File: config.mk
export PLATFORM = asap7
export DESIGN_NAME = instruction_decode_queue
export DESIGN_NICKNAME = d
export VERILOG_FILES = /design/src/rtl/instruction_decode_queue_pkg.sv /design/src/rtl/instruction_decode_queue_field_decode.sv /design/src/rtl/instruction_decode_queue.sv
export SDC_FILE = /design/constraint.sdc
export NUM_CORES = 1
export LEC_CHECK = 0
export BUFFER_PORTS_ARGS = -buffer_cell BUFx2_ASAP7_75t_R
export CORE_ASPECT_RATIO = 1.2
export CORE_MARGIN = 2
export CORE_UTILIZATION = 59
export CORNER = WC
export CTS_BUF_LIST = BUFx4_ASAP7_75t_R BUFx8_ASAP7_75t_R BUFx16f_ASAP7_75t_R
export CTS_CLUSTER_SIZE = 10
export DETAILED_ROUTE_END_ITERATION = 6
export GPL_ROUTABILITY_DRIVEN = 0
export PLACE_DENSITY_LB_ADDON = 0.12
export SLEW_MARGIN = 20
export SYNTH_ARGS = -nofsm -noshare
export SYNTH_HDL_FRONTEND = slang
export SYNTH_SLANG_ARGS = --single-unit
File: constraint.sdc
# times in ps, capacitances in fF
create_clock -name clk -period 722 [get_ports clk]
set_clock_uncertainty 5 [all_clocks]
set_input_delay 144.4 -clock clk [delete_from_list [all_inputs] [get_ports clk]]
set_output_delay 144.4 -clock clk [all_outputs]
set_load 5 [all_outputs]
File: src/rtl/instruction_decode_queue_pkg.sv
// Shared RV32I encodings, decoded-instruction element and immediate extraction
// for the decode queue and its field decoder.
package instruction_decode_queue_pkg;

  typedef enum logic [6:0] {
    op_load  = 7'b0000011,
    op_imm   = 7'b0010011,
    op_auipc = 7'b0010111,
    op_store = 7'b0100011,
    op_reg   = 7'b0110011,
    op_lui   = 7'b0110111,
    op_br    = 7'b1100011,
    op_jalr  = 7'b1100111,
    op_jal   = 7'b1101111
  } rv32i_opcode_t;

  typedef enum logic [2:0] {
    f3_beq  = 3'd0,
    f3_bne  = 3'd1,
    f3_blt  = 3'd4,
    f3_bge  = 3'd5,
    f3_bltu = 3'd6,
    f3_bgeu = 3'd7
  } branch_funct3_t;

  typedef enum logic [2:0] {
    f3_lb  = 3'd0,
    f3_lh  = 3'd1,
    f3_lw  = 3'd2,
    f3_lbu = 3'd4,
    f3_lhu = 3'd5
  } load_funct3_t;

  typedef enum logic [2:0] {
    f3_sb = 3'd0,
    f3_sh = 3'd1,
    f3_sw = 3'd2
  } store_funct3_t;

  typedef enum logic [2:0] {
    f3_add  = 3'd0,
    f3_sll  = 3'd1,
    f3_slt  = 3'd2,
    f3_sltu = 3'd3,
    f3_xor  = 3'd4,
    f3_sr   = 3'd5,
    f3_or   = 3'd6,
    f3_and  = 3'd7
  } arith_funct3_t;

  typedef enum logic [5:0] {
    illegal,
    lui, auipc, jal, jalr,
    br_beq, br_bne, br_blt, br_bge, br_bltu, br_bgeu,
    ld_lb, ld_lh, ld_lw, ld_lbu, ld_lhu,
    st_sb, st_sh, st_sw,
    imm_add, imm_slt, imm_sltu, imm_xor, imm_or, imm_and, imm_sll, imm_srl, imm_sra,
    rr_add, rr_sub, rr_sll, rr_slt, rr_sltu, rr_xor, rr_srl, rr_sra, rr_or, rr_and
  } instr_kind_t;

  typedef struct packed {
    instr_kind_t instruction;
    logic [31:0] pc;
    logic        cb1;
    logic [31:0] val1;
    logic        cb2;
    logic [31:0] val2;
    logic [4:0]  dest;
    logic        branch;
    logic [31:0] b_imm;
  } instruction_element_t;

  function automatic logic [31:0] imm_i(input logic [31:0] w);
    return {{20{w[31]}}, w[31:20]};
  endfunction

  function automatic logic [31:0] imm_s(input logic [31:0] w);
    return {{20{w[31]}}, w[31:25], w[11:7]};
  endfunction

  function automatic logic [31:0] imm_b(input logic [31:0] w);
    return {{19{w[31]}}, w[31], w[7], w[30:25], w[11:8], 1'b0};
  endfunction

  function automatic logic [31:0] imm_u(input logic [31:0] w);
    return {w[31:12], 12'b0};
  endfunction

  function automatic logic [31:0] imm_j(input logic [31:0] w);
    return {{11{w[31]}}, w[31], w[19:12], w[20], w[30:21], 1'b0};
  endfunction

endpackage

File: src/rtl/instruction_decode_queue_field_decode.sv
// Combinational RV32I field decoder: raw word + PC to a queue element and an
// illegal flag. Illegal words decode to an element carrying only pc and kind.
module rv32i_field_decode
  import instruction_decode_queue_pkg::*;
(
  input  logic [31:0]          instr,
  input  logic [31:0]          pc,
  output instruction_element_t element,
  output logic                 illegal_flag
);

  logic [2:0]  f3;
  logic [6:0]  f7;
  logic [4:0]  rd;
  logic [31:0] rs1_val;
  logic [31:0] rs2_val;
  logic        shift_f7_ok;

  assign f3          = instr[14:12];
  assign f7          = instr[31:25];
  assign rd          = instr[11:7];
  assign rs1_val     = {27'b0, instr[19:15]};
  assign rs2_val     = {27'b0, instr[24:20]};
  assign shift_f7_ok = (f7 == 7'h00) || (f7 == 7'h20);

  always_comb begin
    instruction_element_t el;
    logic bad;
    el        = '0;
    el.pc     = pc;
    bad       = (instr[1:0] != 2'b11);
    case (instr[6:0])
      op_lui: begin
        el.instruction = lui;
        el.val2        = imm_u(instr);
        el.dest        = rd;
      end
      op_auipc: begin
        el.instruction = auipc;
        el.val1        = pc;
        el.val2        = imm_u(instr);
        el.dest        = rd;
      end
      op_jal: begin
        el.instruction = jal;
        el.val1        = pc;
        el.val2        = imm_j(instr);
        el.dest        = rd;
        el.branch      = 1'b1;
      end
      op_jalr: begin
        el.instruction = jalr;
        el.cb1         = 1'b1;
        el.val1        = rs1_val;
        el.val2        = imm_i(instr);
        el.dest        = rd;
        el.branch      = 1'b1;
        bad            = bad | (f3 != 3'd0);
      end
      op_br: begin
        el.cb1    = 1'b1;
        el.cb2    = 1'b1;
        el.val1   = rs1_val;
        el.val2   = rs2_val;
        el.branch = 1'b1;
        el.b_imm  = imm_b(instr);
        case (f3)
          f3_beq:  el.instruction = br_beq;
          f3_bne:  el.instruction = br_bne;
          f3_blt:  el.instruction = br_blt;
          f3_bge:  el.instruction = br_bge;
          f3_bltu: el.instruction = br_bltu;
          f3_bgeu: el.instruction = br_bgeu;
          default: bad = 1'b1;
        endcase
      end
      op_load: begin
        el.cb1   = 1'b1;
        el.val1  = rs1_val;
        el.b_imm = imm_i(instr);
        el.dest  = rd;
        case (f3)
          f3_lb:   el.instruction = ld_lb;
          f3_lh:   el.instruction = ld_lh;
          f3_lw:   el.instruction = ld_lw;
          f3_lbu:  el.instruction = ld_lbu;
          f3_lhu:  el.instruction = ld_lhu;
          default: bad = 1'b1;
        endcase
      end
      op_store: begin
        el.cb1   = 1'b1;
        el.cb2   = 1'b1;
        el.val1  = rs1_val;
        el.val2  = rs2_val;
        el.b_imm = imm_s(instr);
        case (f3)
          f3_sb:   el.instruction = st_sb;
          f3_sh:   el.instruction = st_sh;
          f3_sw:   el.instruction = st_sw;
          default: bad = 1'b1;
        endcase
      end
      op_imm: begin
        el.cb1  = 1'b1;
        el.val1 = rs1_val;
        el.val2 = imm_i(instr);
        el.dest = rd;
        case (f3)
          f3_add:  el.instruction = imm_add;
          f3_slt:  el.instruction = imm_slt;
          f3_sltu: el.instruction = imm_sltu;
          f3_xor:  el.instruction = imm_xor;
          f3_or:   el.instruction = imm_or;
          f3_and:  el.instruction = imm_and;
          f3_sll: begin
            el.instruction = imm_sll;
            bad            = bad | ~shift_f7_ok;
          end
          default: begin
            el.instruction = f7[5] ? imm_sra : imm_srl;
            bad            = bad | ~shift_f7_ok;
          end
        endcase
      end
      op_reg: begin
        el.cb1  = 1'b1;
        el.cb2  = 1'b1;
        el.val1 = rs1_val;
        el.val2 = rs2_val;
        el.dest = rd;
        if (f7 == 7'h00) begin
          case (f3)
            f3_add:  el.instruction = rr_add;
            f3_sll:  el.instruction = rr_sll;
            f3_slt:  el.instruction = rr_slt;
            f3_sltu: el.instruction = rr_sltu;
            f3_xor:  el.instruction = rr_xor;
            f3_sr:   el.instruction = rr_srl;
            f3_or:   el.instruction = rr_or;
            default: el.instruction = rr_and;
          endcase
        end else if (f7 == 7'h20 && f3 == f3_add) begin
          el.instruction = rr_sub;
        end else if (f7 == 7'h20 && f3 == f3_sr) begin
          el.instruction = rr_sra;
        end else begin
          bad = 1'b1;
        end
      end
      default: bad = 1'b1;
    endcase

    // Illegal words carry only their PC so downstream can trap on them.
    if (bad) begin
      el             = '0;
      el.pc          = pc;
      el.instruction = illegal;
    end
    element      = el;
    illegal_flag = bad;
  end

endmodule

File: src/rtl/instruction_decode_queue.sv
// Decode-and-buffer stage: decodes one fetched word per cycle into a DEPTH-entry
// FIFO of instruction elements, with flush and illegal-instruction reporting.
module instruction_decode_queue
  import instruction_decode_queue_pkg::*;
#(
  parameter int DEPTH        = 4,
  parameter bit DROP_ILLEGAL = 1'b1
) (
  input  logic                     clk,
  input  logic                     rst,
  input  logic                     fetch_vld_i,
  output logic                     fetch_rdy_o,
  input  logic [31:0]              instr_i,
  input  logic [31:0]              pc_i,
  input  logic                     flush_i,
  input  logic                     rdy_i,
  output logic                     vld_o,
  output instruction_element_t     instruction_o,
  output logic                     illegal_o,
  output logic [31:0]              illegal_pc_o,
  output logic [$clog2(DEPTH):0]   count_o
);

  localparam int PTR_W = $clog2(DEPTH);
  localparam int CNT_W = PTR_W + 1;

  instruction_element_t storage [DEPTH];
  instruction_element_t dec_element;
  logic                 dec_illegal;
  logic [PTR_W-1:0]     rd_ptr;
  logic [PTR_W-1:0]     wr_ptr;
  logic                 accept;
  logic                 enq;
  logic                 deq;

  rv32i_field_decode u_field_decode (
    .instr        (instr_i),
    .pc           (pc_i),
    .element      (dec_element),
    .illegal_flag (dec_illegal)
  );

  assign fetch_rdy_o   = (count_o != CNT_W'(DEPTH));
  assign vld_o         = (count_o != '0);
  assign instruction_o = vld_o ? storage[rd_ptr] : '0;

  assign accept = fetch_vld_i & fetch_rdy_o;
  assign deq    = vld_o & rdy_i;
  assign enq    = accept & ~flush_i & ~(DROP_ILLEGAL & dec_illegal);

  // Storage holds data only; occupancy decides which entries are meaningful.
  always_ff @(posedge clk) begin
    if (enq) begin
      storage[wr_ptr] <= dec_element;
    end
  end

  always_ff @(posedge clk or negedge rst) begin
    if (!rst) begin
      rd_ptr       <= '0;
      wr_ptr       <= '0;
      count_o      <= '0;
      illegal_o    <= 1'b0;
      illegal_pc_o <= '0;
    end else if (flush_i) begin
      rd_ptr    <= '0;
      wr_ptr    <= '0;
      count_o   <= '0;
      illegal_o <= 1'b0;
    end else begin
      if (enq) begin
        wr_ptr <= wr_ptr + PTR_W'(1);
      end
      if (deq) begin
        rd_ptr <= rd_ptr + PTR_W'(1);
      end
      case ({enq, deq})
        2'b10:   count_o <= count_o + CNT_W'(1);
        2'b01:   count_o <= count_o - CNT_W'(1);
        default: count_o <= count_o;
      endcase
      illegal_o <= accept & dec_illegal;
      if (accept & dec_illegal) begin
        illegal_pc_o <= pc_i;
      end
    end
  end

endmodule

==> summary.md, run 1 <==
| Metric | Value |
|---|---|
| Worst Tran Pin Value | 220 ps |
| Min setup slack post-route | -7.74 ps |
| First-pass GRT wire length | around 14 mm |
| Clock root buffer | BUFx8 |
| Critical path arrival | 580 ps |
| Vias in the first global route | 24270 |
| CTS H-tree depth | 2 |
| Initial Utilization | around 60% |
| RSZ-0062 raised after global routing | yes |
| Clock tree buffer depth | 3 |
| Detailed placement HPWL | 6.08 mm |
| Reg clk slew, reported paths | around 18 ps |
| Global Route Usage Sum | about an eighth |
| DP Area | ~390 µm² |
| F_max | 1370 MHz |
| Synth-to-layout area growth | 9.20% |
| Final setup violation count | 14 |
| Die Wd | around 27 µm |
| Tmin final | 730 ps |
| Hold Path Class | input pin to async pin |
| 1st-iter DRT viols | 680 |
| Share of layout cells above drive strength 1 | a little under two fifths |
| DRT antenna net count | 0 |
| Die ar. | 856 µm² |
| Outcome | finished, violations left |
| Grt peak-use layer | M3 |
| CTS Buf Count | just under 60 |
| Core Area | about 630 µm² |
| DRC violations left | 0 |
| M2 layer usage reported by global route | approximately a quarter |
| Unique masters post-synth | 45 |
| Top_reg_cell synth | DFFHQNx1 |
| Post-synth ARST share | ~7.5% |
| Leak | slightly below 6000 nW |
| Commonest non-fill, non-tap cell in the layout | DFFHQNx1 |
| Post-synth top area share | between 30% and 40% |
| Most frequent cells in the layout | DFFHQNx1, AO21x1, NAND2x1 |
| Origin of the worst setup path | rd_ptr[1] |
| Worst reg-to-reg path cell count | 9 |
| Grt M4 use | 3.51% |
| Synth area leader | DFFHQNx1 |
| Max-slew violations | 0 |
| Hold Fails Final Rpt | 0 |
| Worst reg2reg endpoint | storage[2][115] |
| CTS tree | built |
| Power Total | 1.90 mW |
| Clk sink count | 532 |
| Die Height | around 32 µm |
| Total detailed-routing wirelength | approximately 9.0 mm |
| Syn Area/Cell | approximately 0.13 µm² |
| Grt total ovfl | 0 |
| Total number of vias | about 27000 |
| Final nets | between 3000 and 4000 |
| Synth Instances | 3004 |
| Normalized max-slew margin | between 30% and 40% |
| WP data required | roughly 570 ps |
| CP max FO | between 70 and 80 |
| Yosys reg bits | approximately 530 |
| Ports | 249 |
| Failing checks | negative setup slack |
| CTS Hold Bufs | 0 |
| Largest net degree at the start of global routing | between 70 and 80 |
| WL/cell | ~2.6 µm |
| Setup TNS | -54.5 ps |
| Worst skew pair latency | ~150 ps |
| Core Util, Final | 65.6% |
| Pre-antenna DRT Iters | 6 |
| Cell Area, Synth | 376 µm² |
| Ant. Diodes | 0 |
| Post-route design area | 410 µm² |
| Top cells by area, synth | DFFHQNx1, AO21x1, NAND2x1 |
| Worst reg2reg setup slack | between 100 and 150 ps |
| Crit path capture | instruction_o[68] |
| Pwr/cell area | about 4600 nW/µm² |
| Peak supply drop | between 0.002 and 0.0025 V |
| M3 usage | 26.8% |
| Rows | 101 |
| Number of port buffers | roughly 250 |
| Crit path kind | flop to primary output |
| Vias per inst | 7.93 |
| Crit end category | primary output |
| Max_cap viols | 0 |
| Seq/Total Area, Yosys | between 40% and 50% |
| Final period util | 101% |
| Yosys warns | 1 |
| Worst setup SP type | flop |
| WHS | about 21 ps |
| RR Startpoint | count_o[1] |
## synthesized netlist by cell type (2+ instances only)
master	n
AO21x1	421
AND4x1	14
DFFASRHQNx1	40
BUFx12f	9
AND5x1	4
AO32x1	21
OR3x1	6
OR4x1	12
XNOR2x2	4
DFFHQNx1	492
BUFx4f	6
BUFx6f	13
OA211x2	251
OR2x2	7
NAND2x1	387
NOR3x1	3
OAI21x1	5
AO221x1	2
AND4x2	2
NOR2x1	195
AND2x2	256
INVx1	300
OA21x2	266
BUFx2	203
AO22x1	5
NAND3x1	2
AND3x1	39
BUFx3	20
OR5x1	3
## metal layers
metal,wire length [µm],share of wire (%),vias to the layer above
M1,-,-,10227
M2,3060,34,14798
M3,4620,51,1744
M4,1030,11,251
M5,303,3.4,0
M6,0,0,0
M7,0,0,-
## critical path: stages (launching register included)
cell and delay, ps:
DFFASRHQNx1 95, BUFx8 67, BUFx16f 58, NAND2x1 42, OA211x2 45, OA21x2 32
BUFx2 42
## kinds of logic (layout without fill, tap and decap cells)
kind of cell | after synthesis | count (layout) | share of synthesized area, %
buffers and inverters | 553 | 713 | 9.27
AO/OA/AOI/OAI | 978 | 979 | 26.2
flip-flops | 532 | 532 | 42.2
other | 1 | 40 | 0.0116
XOR/XNOR | 5 | 5 | 0.213
AND/OR/NAND/NOR | 935 | 935 | 22.1
## where the power goes
group	switching, mW	internal (mW)	leakage [nW]	total (mW)
clock	0.265	0.446	423	0.711
sequential	0.0563	0.804	1570	0.862
combinational	0.134	0.191	3810	0.329
## repair_timing
item	4_1_cts	5_1_grt
pin swaps	0	1
cloned	1	0
resized for setup	17	23
endpoints found under the setup margin	129	107
setup buffers	1	0
## flip-flops by register name (all words and copies together) (netlist names)
signal	cells
illegal_pc_o	32
count_o	3
rd_ptr	2
illegal_o	1
wr_ptr	2
storage	492
## layout make-up
class	count	area, µm²
inverter	301	13.2
clock buffer	71	19.4
tap	202	5.89
sequential	532	159
multi-input combinational	1919	183
clock inverter	2	0.467
tie	40	1.75
fill	3273	215
timing repair buffer	339	28.4
## stage by stage
step | setup slack (ps) | cells
4_1_cts | 0.686 | 3406
3_5_place_dp | 26.4 | 3331
5_1_grt | -19.6 | 3406
3_3_place_gp | 33.7 | 3331
6_report | -7.74 | 3406
2_1_floorplan | 78.6 | 3043
## how the worst min path moves through the flow
stage / cells past startpoint / startpoint / slack [ps] / end
6_report: 1 / rst / 21 / illegal_pc_o[17]
5_1_grt: 1 / rst / 15 / illegal_pc_o[14]
4_1_cts: 1 / rst / 14 / illegal_pc_o[17]
3_5_place_dp: 2 / storage[2][104] / 91 / storage[2][104]
3_3_place_gp: 2 / storage[3][132] / 91 / storage[3][132]
2_1_floorplan: 2 / storage[2][136] / 89 / storage[2][136]
(Power assumes the default switching activity.)
==> inputs of run 2 (changes only) <==
- SETUP_SLACK_MARGIN: unset -> 40.0
==> run 2 against run 1 <==
The run now ends clean. Worst setup slack better by 48 ps. Cell count grew 1.1%. Clock-buffer cell count unchanged. Sequential share of layout area down 0.81 points. Critical path type unchanged.
==> summary.md, run 2 (synthesis results as in run 1) <==
| Metric | Value |
|---|---|
| Outcome | completed (was finished, violations left) |
| Commonest non-fill, non-tap cell in the layout | DFFHQNx1 (unchanged) |
| Core Util, Final | 67.0% (was 65.6%) |
| Die ar. | 856 µm² (unchanged) |
| Number of fill cells | 3241 (was 3273) |
| Global Route Usage Sum | 12.4% (was 12.2%) |
| Crit path top cell by count | BUFx6f |
| Critical path arrival | 532 ps (was 580 ps) |
| Most frequent cells in the layout | DFFHQNx1, AO21x1, NAND2x1 (unchanged) |
| Sequential share of power | 45.2% (was 45.3%) |
| Pre-antenna DRT Iters | 4 (was 6) |
| P_int | 1.44 mW (about the same) |
| Peak supply drop | 0.00227 V (was 0.00222 V) |
| CTS Hold Bufs | 0 (unchanged) |
| Sequential cell area | 159 µm² (unchanged) |
| Total number of vias | 27514 (was 27020) |
| Synth-to-layout area growth | 11.5% (was 9.20%) |
| Final setup violation count | 0 (was 14) |
| Hold Path Class | input pin to async pin (unchanged) |
| CP Buf/Inv Count | 4 (was 3) |
| Number of port buffers | 248 (unchanged) |
| Final period util | 94.4% (was 101%) |
| Comb pwr share | 17.4% (was 17.3%) |
| Core Area | 626 µm² (unchanged) |
| Final nets | 3299 (was 3261) |
| Worst setup SP type | flop (unchanged) |
| Ant. Diodes | 0 (unchanged) |
| Ports | 249 (unchanged) |
| Dpl cells | 3331 (unchanged) |
| Grt total ovfl | 0 (unchanged) |
| Rows | 101 (unchanged) |
| Tmin final | 682 ps (was 730 ps) |
| Detailed placement HPWL | 6.08 mm (unchanged) |
| Leak | 6120 nW (was 5800 nW) |
| CTS tree | built (unchanged) |
| Die Wd | 27.0 µm (unchanged) |
| Reg clk slew, reported paths | 18 ps (about the same) |
| Max reg flops | 492 (unchanged) |
| DRC violations left | 0 (unchanged) |
| Cell family with most CP delay | buffers and inverters (unchanged) |
| F_max | 1470 MHz (was 1370 MHz) |
| Max-slew violations | 0 (unchanged) |
| Die Height | 31.6 µm (unchanged) |
| Crit end category | primary output (unchanged) |
| Hold Fails Final Rpt | 0 (unchanged) |
| Largest net degree at the start of global routing | 69 (was 72) |
| Clock power share | 37.4% (about the same) |
| Area of the multi-input gates | 183 µm² (about the same) |
| Clk sink count | 532 (unchanged) |
| Largest registers | storage x492, illegal_pc_o x32, count_o x3 (unchanged) |
| Worst Tran Pin Value | 226 ps (was 220 ps) |
| Setup TNS | 0 ps (was -54.5 ps) |
| WP data required | 573 ps (about the same) |
| CTS Buf Count | 59 (unchanged) |
| Critical-path cell list | BUFx6f, BUFx6f, BUFx6f, NAND2x1, OA211x2, OA21x2, BUFx2 (was BUFx8, BUFx16f, NAND2x1, OA211x2, OA21x2, BUFx2) |
| Max_cap viols | 0 (unchanged) |
| WL/cell | 2.75 µm (was 2.65 µm) |
| Share of layout cells above drive strength 1 | 38.6% (was 37.9%) |
| CP max FO | 13 (was 71) |
| DRT antenna net count | 0 (unchanged) |
| Normalized max-slew margin | 29.4% (was 31.3%) |
| Clock root buffer | BUFx8 (unchanged) |
| NetSw | 458 µW (was 456 µW) |
| Initial Utilization | 60.0% (unchanged) |
| Slowest-stage cell, CP | DFFASRHQNx1 (unchanged) |
| Worst skew pair latency | 148 ps (about the same) |
| RSZ-0062 raised after global routing | yes (unchanged) |
| Vias in the first global route | 24460 (was 24270) |
| Clock tree buffer depth | 3 (unchanged) |
| First-pass GRT wire length | 13.7 mm (was 13.5 mm) |
| CTS H-tree depth | 2 (unchanged) |
| CP peak stage delay | 94 ps (was 95 ps) |
| 1st-iter DRT viols | 648 (was 680) |
| Total detailed-routing wirelength | 9.46 mm (was 9.01 mm) |
| Sw frac | 24.0% (about the same) |
| Crit path kind | flop to primary output (unchanged) |
| Finished Layout Cells | 3444 (was 3406) |
| Pwr/cell area | 4550 nW/µm² (was 4640 nW/µm²) |
| Vias per inst | 7.99 (was 7.93) |
| Largest reg by FF count | storage (unchanged) |
-- run 2: changes by cell type in the layout (fill, tap and decap cells not counted), sizes merged --
cell  previous run  this run
BUF            410       446
OA21           267       269
-- run 2: worst reg2reg max path: cells and delay by family (launching register included) --
| family | cells | stage delay (ps) |
|---|---|---|
| buffers and inverters | 3 | 187 |
| AO/OA/AOI/OAI | 2 | 119 |
| AND/OR/NAND/NOR | 4 | 154 |
| flip-flops | 1 | 96 |
-- run 2: what timing repair did --
item                                   CTS  global route
cloned                                   6            23
resized for setup                       59           105
endpoints found under the hold margin    0             0
setup buffers                            6             5
setup endpoints to repair              143           135
pin swaps                                3            45
-- run 2: metrics by stage --
stage / setup slack, ps / hold WS, ps / total power [mW] / instance area (µm²)
2_1_floorplan: 78.6 / 89.2 / 1.15 / 377
3_3_place_gp: 33.7 / 90.9 / 1.20 / 389
3_5_place_dp: 26.4 / 91.0 / 1.21 / 389
4_1_cts: 28.7 / 14.1 / 1.91 / 412
5_1_grt: 27.6 / 14.6 / 1.95 / 419
6_report: 40.2 / 21.5 / 1.91 / 419
-- run 2: power groups by stage --
stage	clock network [mW]	registers [mW]	logic, mW
detailed placement	0	0.879	0.327
global route	0.740	0.865	0.348
CTS	0.715	0.862	0.330
floorplan	0	0.874	0.279
global placement	0	0.878	0.322
finish	0.712	0.862	0.332
-- run 2: area by class of cell --
cell class              count  share of cell area, %
clock buffers              71                   4.63
repair buffers            375                   8.85
inverters                 301                   3.16
well taps                 202                   1.41
multi-input cells        1921                   43.6
tie cells                  40                  0.417
flip-flops and latches    532                   37.9
clock inverters             2                  0.111
-- run 2: final timing paths --
kind                            startpoint                  to  slack [ps]  cells past startpoint
max                              rd_ptr[1]  instruction_o[136]          40                      7
min                                    rst    illegal_pc_o[17]          22                      1
max reg2reg                     count_o[2]      storage[2][89]         132                      9
min reg2reg                storage[2][120]     storage[2][120]          91                      2
max in group asynchronous              rst     illegal_pc_o[5]         526                      2
min in group clk                  pc_i[18]    illegal_pc_o[18]          36                      2
-- run 2: per-layer routing --
layer	up-vias	wire [µm]	GRT usage [%]	share of wire, %
M1	10307	-	-	-
M2	15079	3190	26.7	34
M3	1878	4830	27.3	51
M4	246	1120	3.55	12
M5	2	314	2.55	3.3
M6	2	0	0	0
M7	-	0	0	0
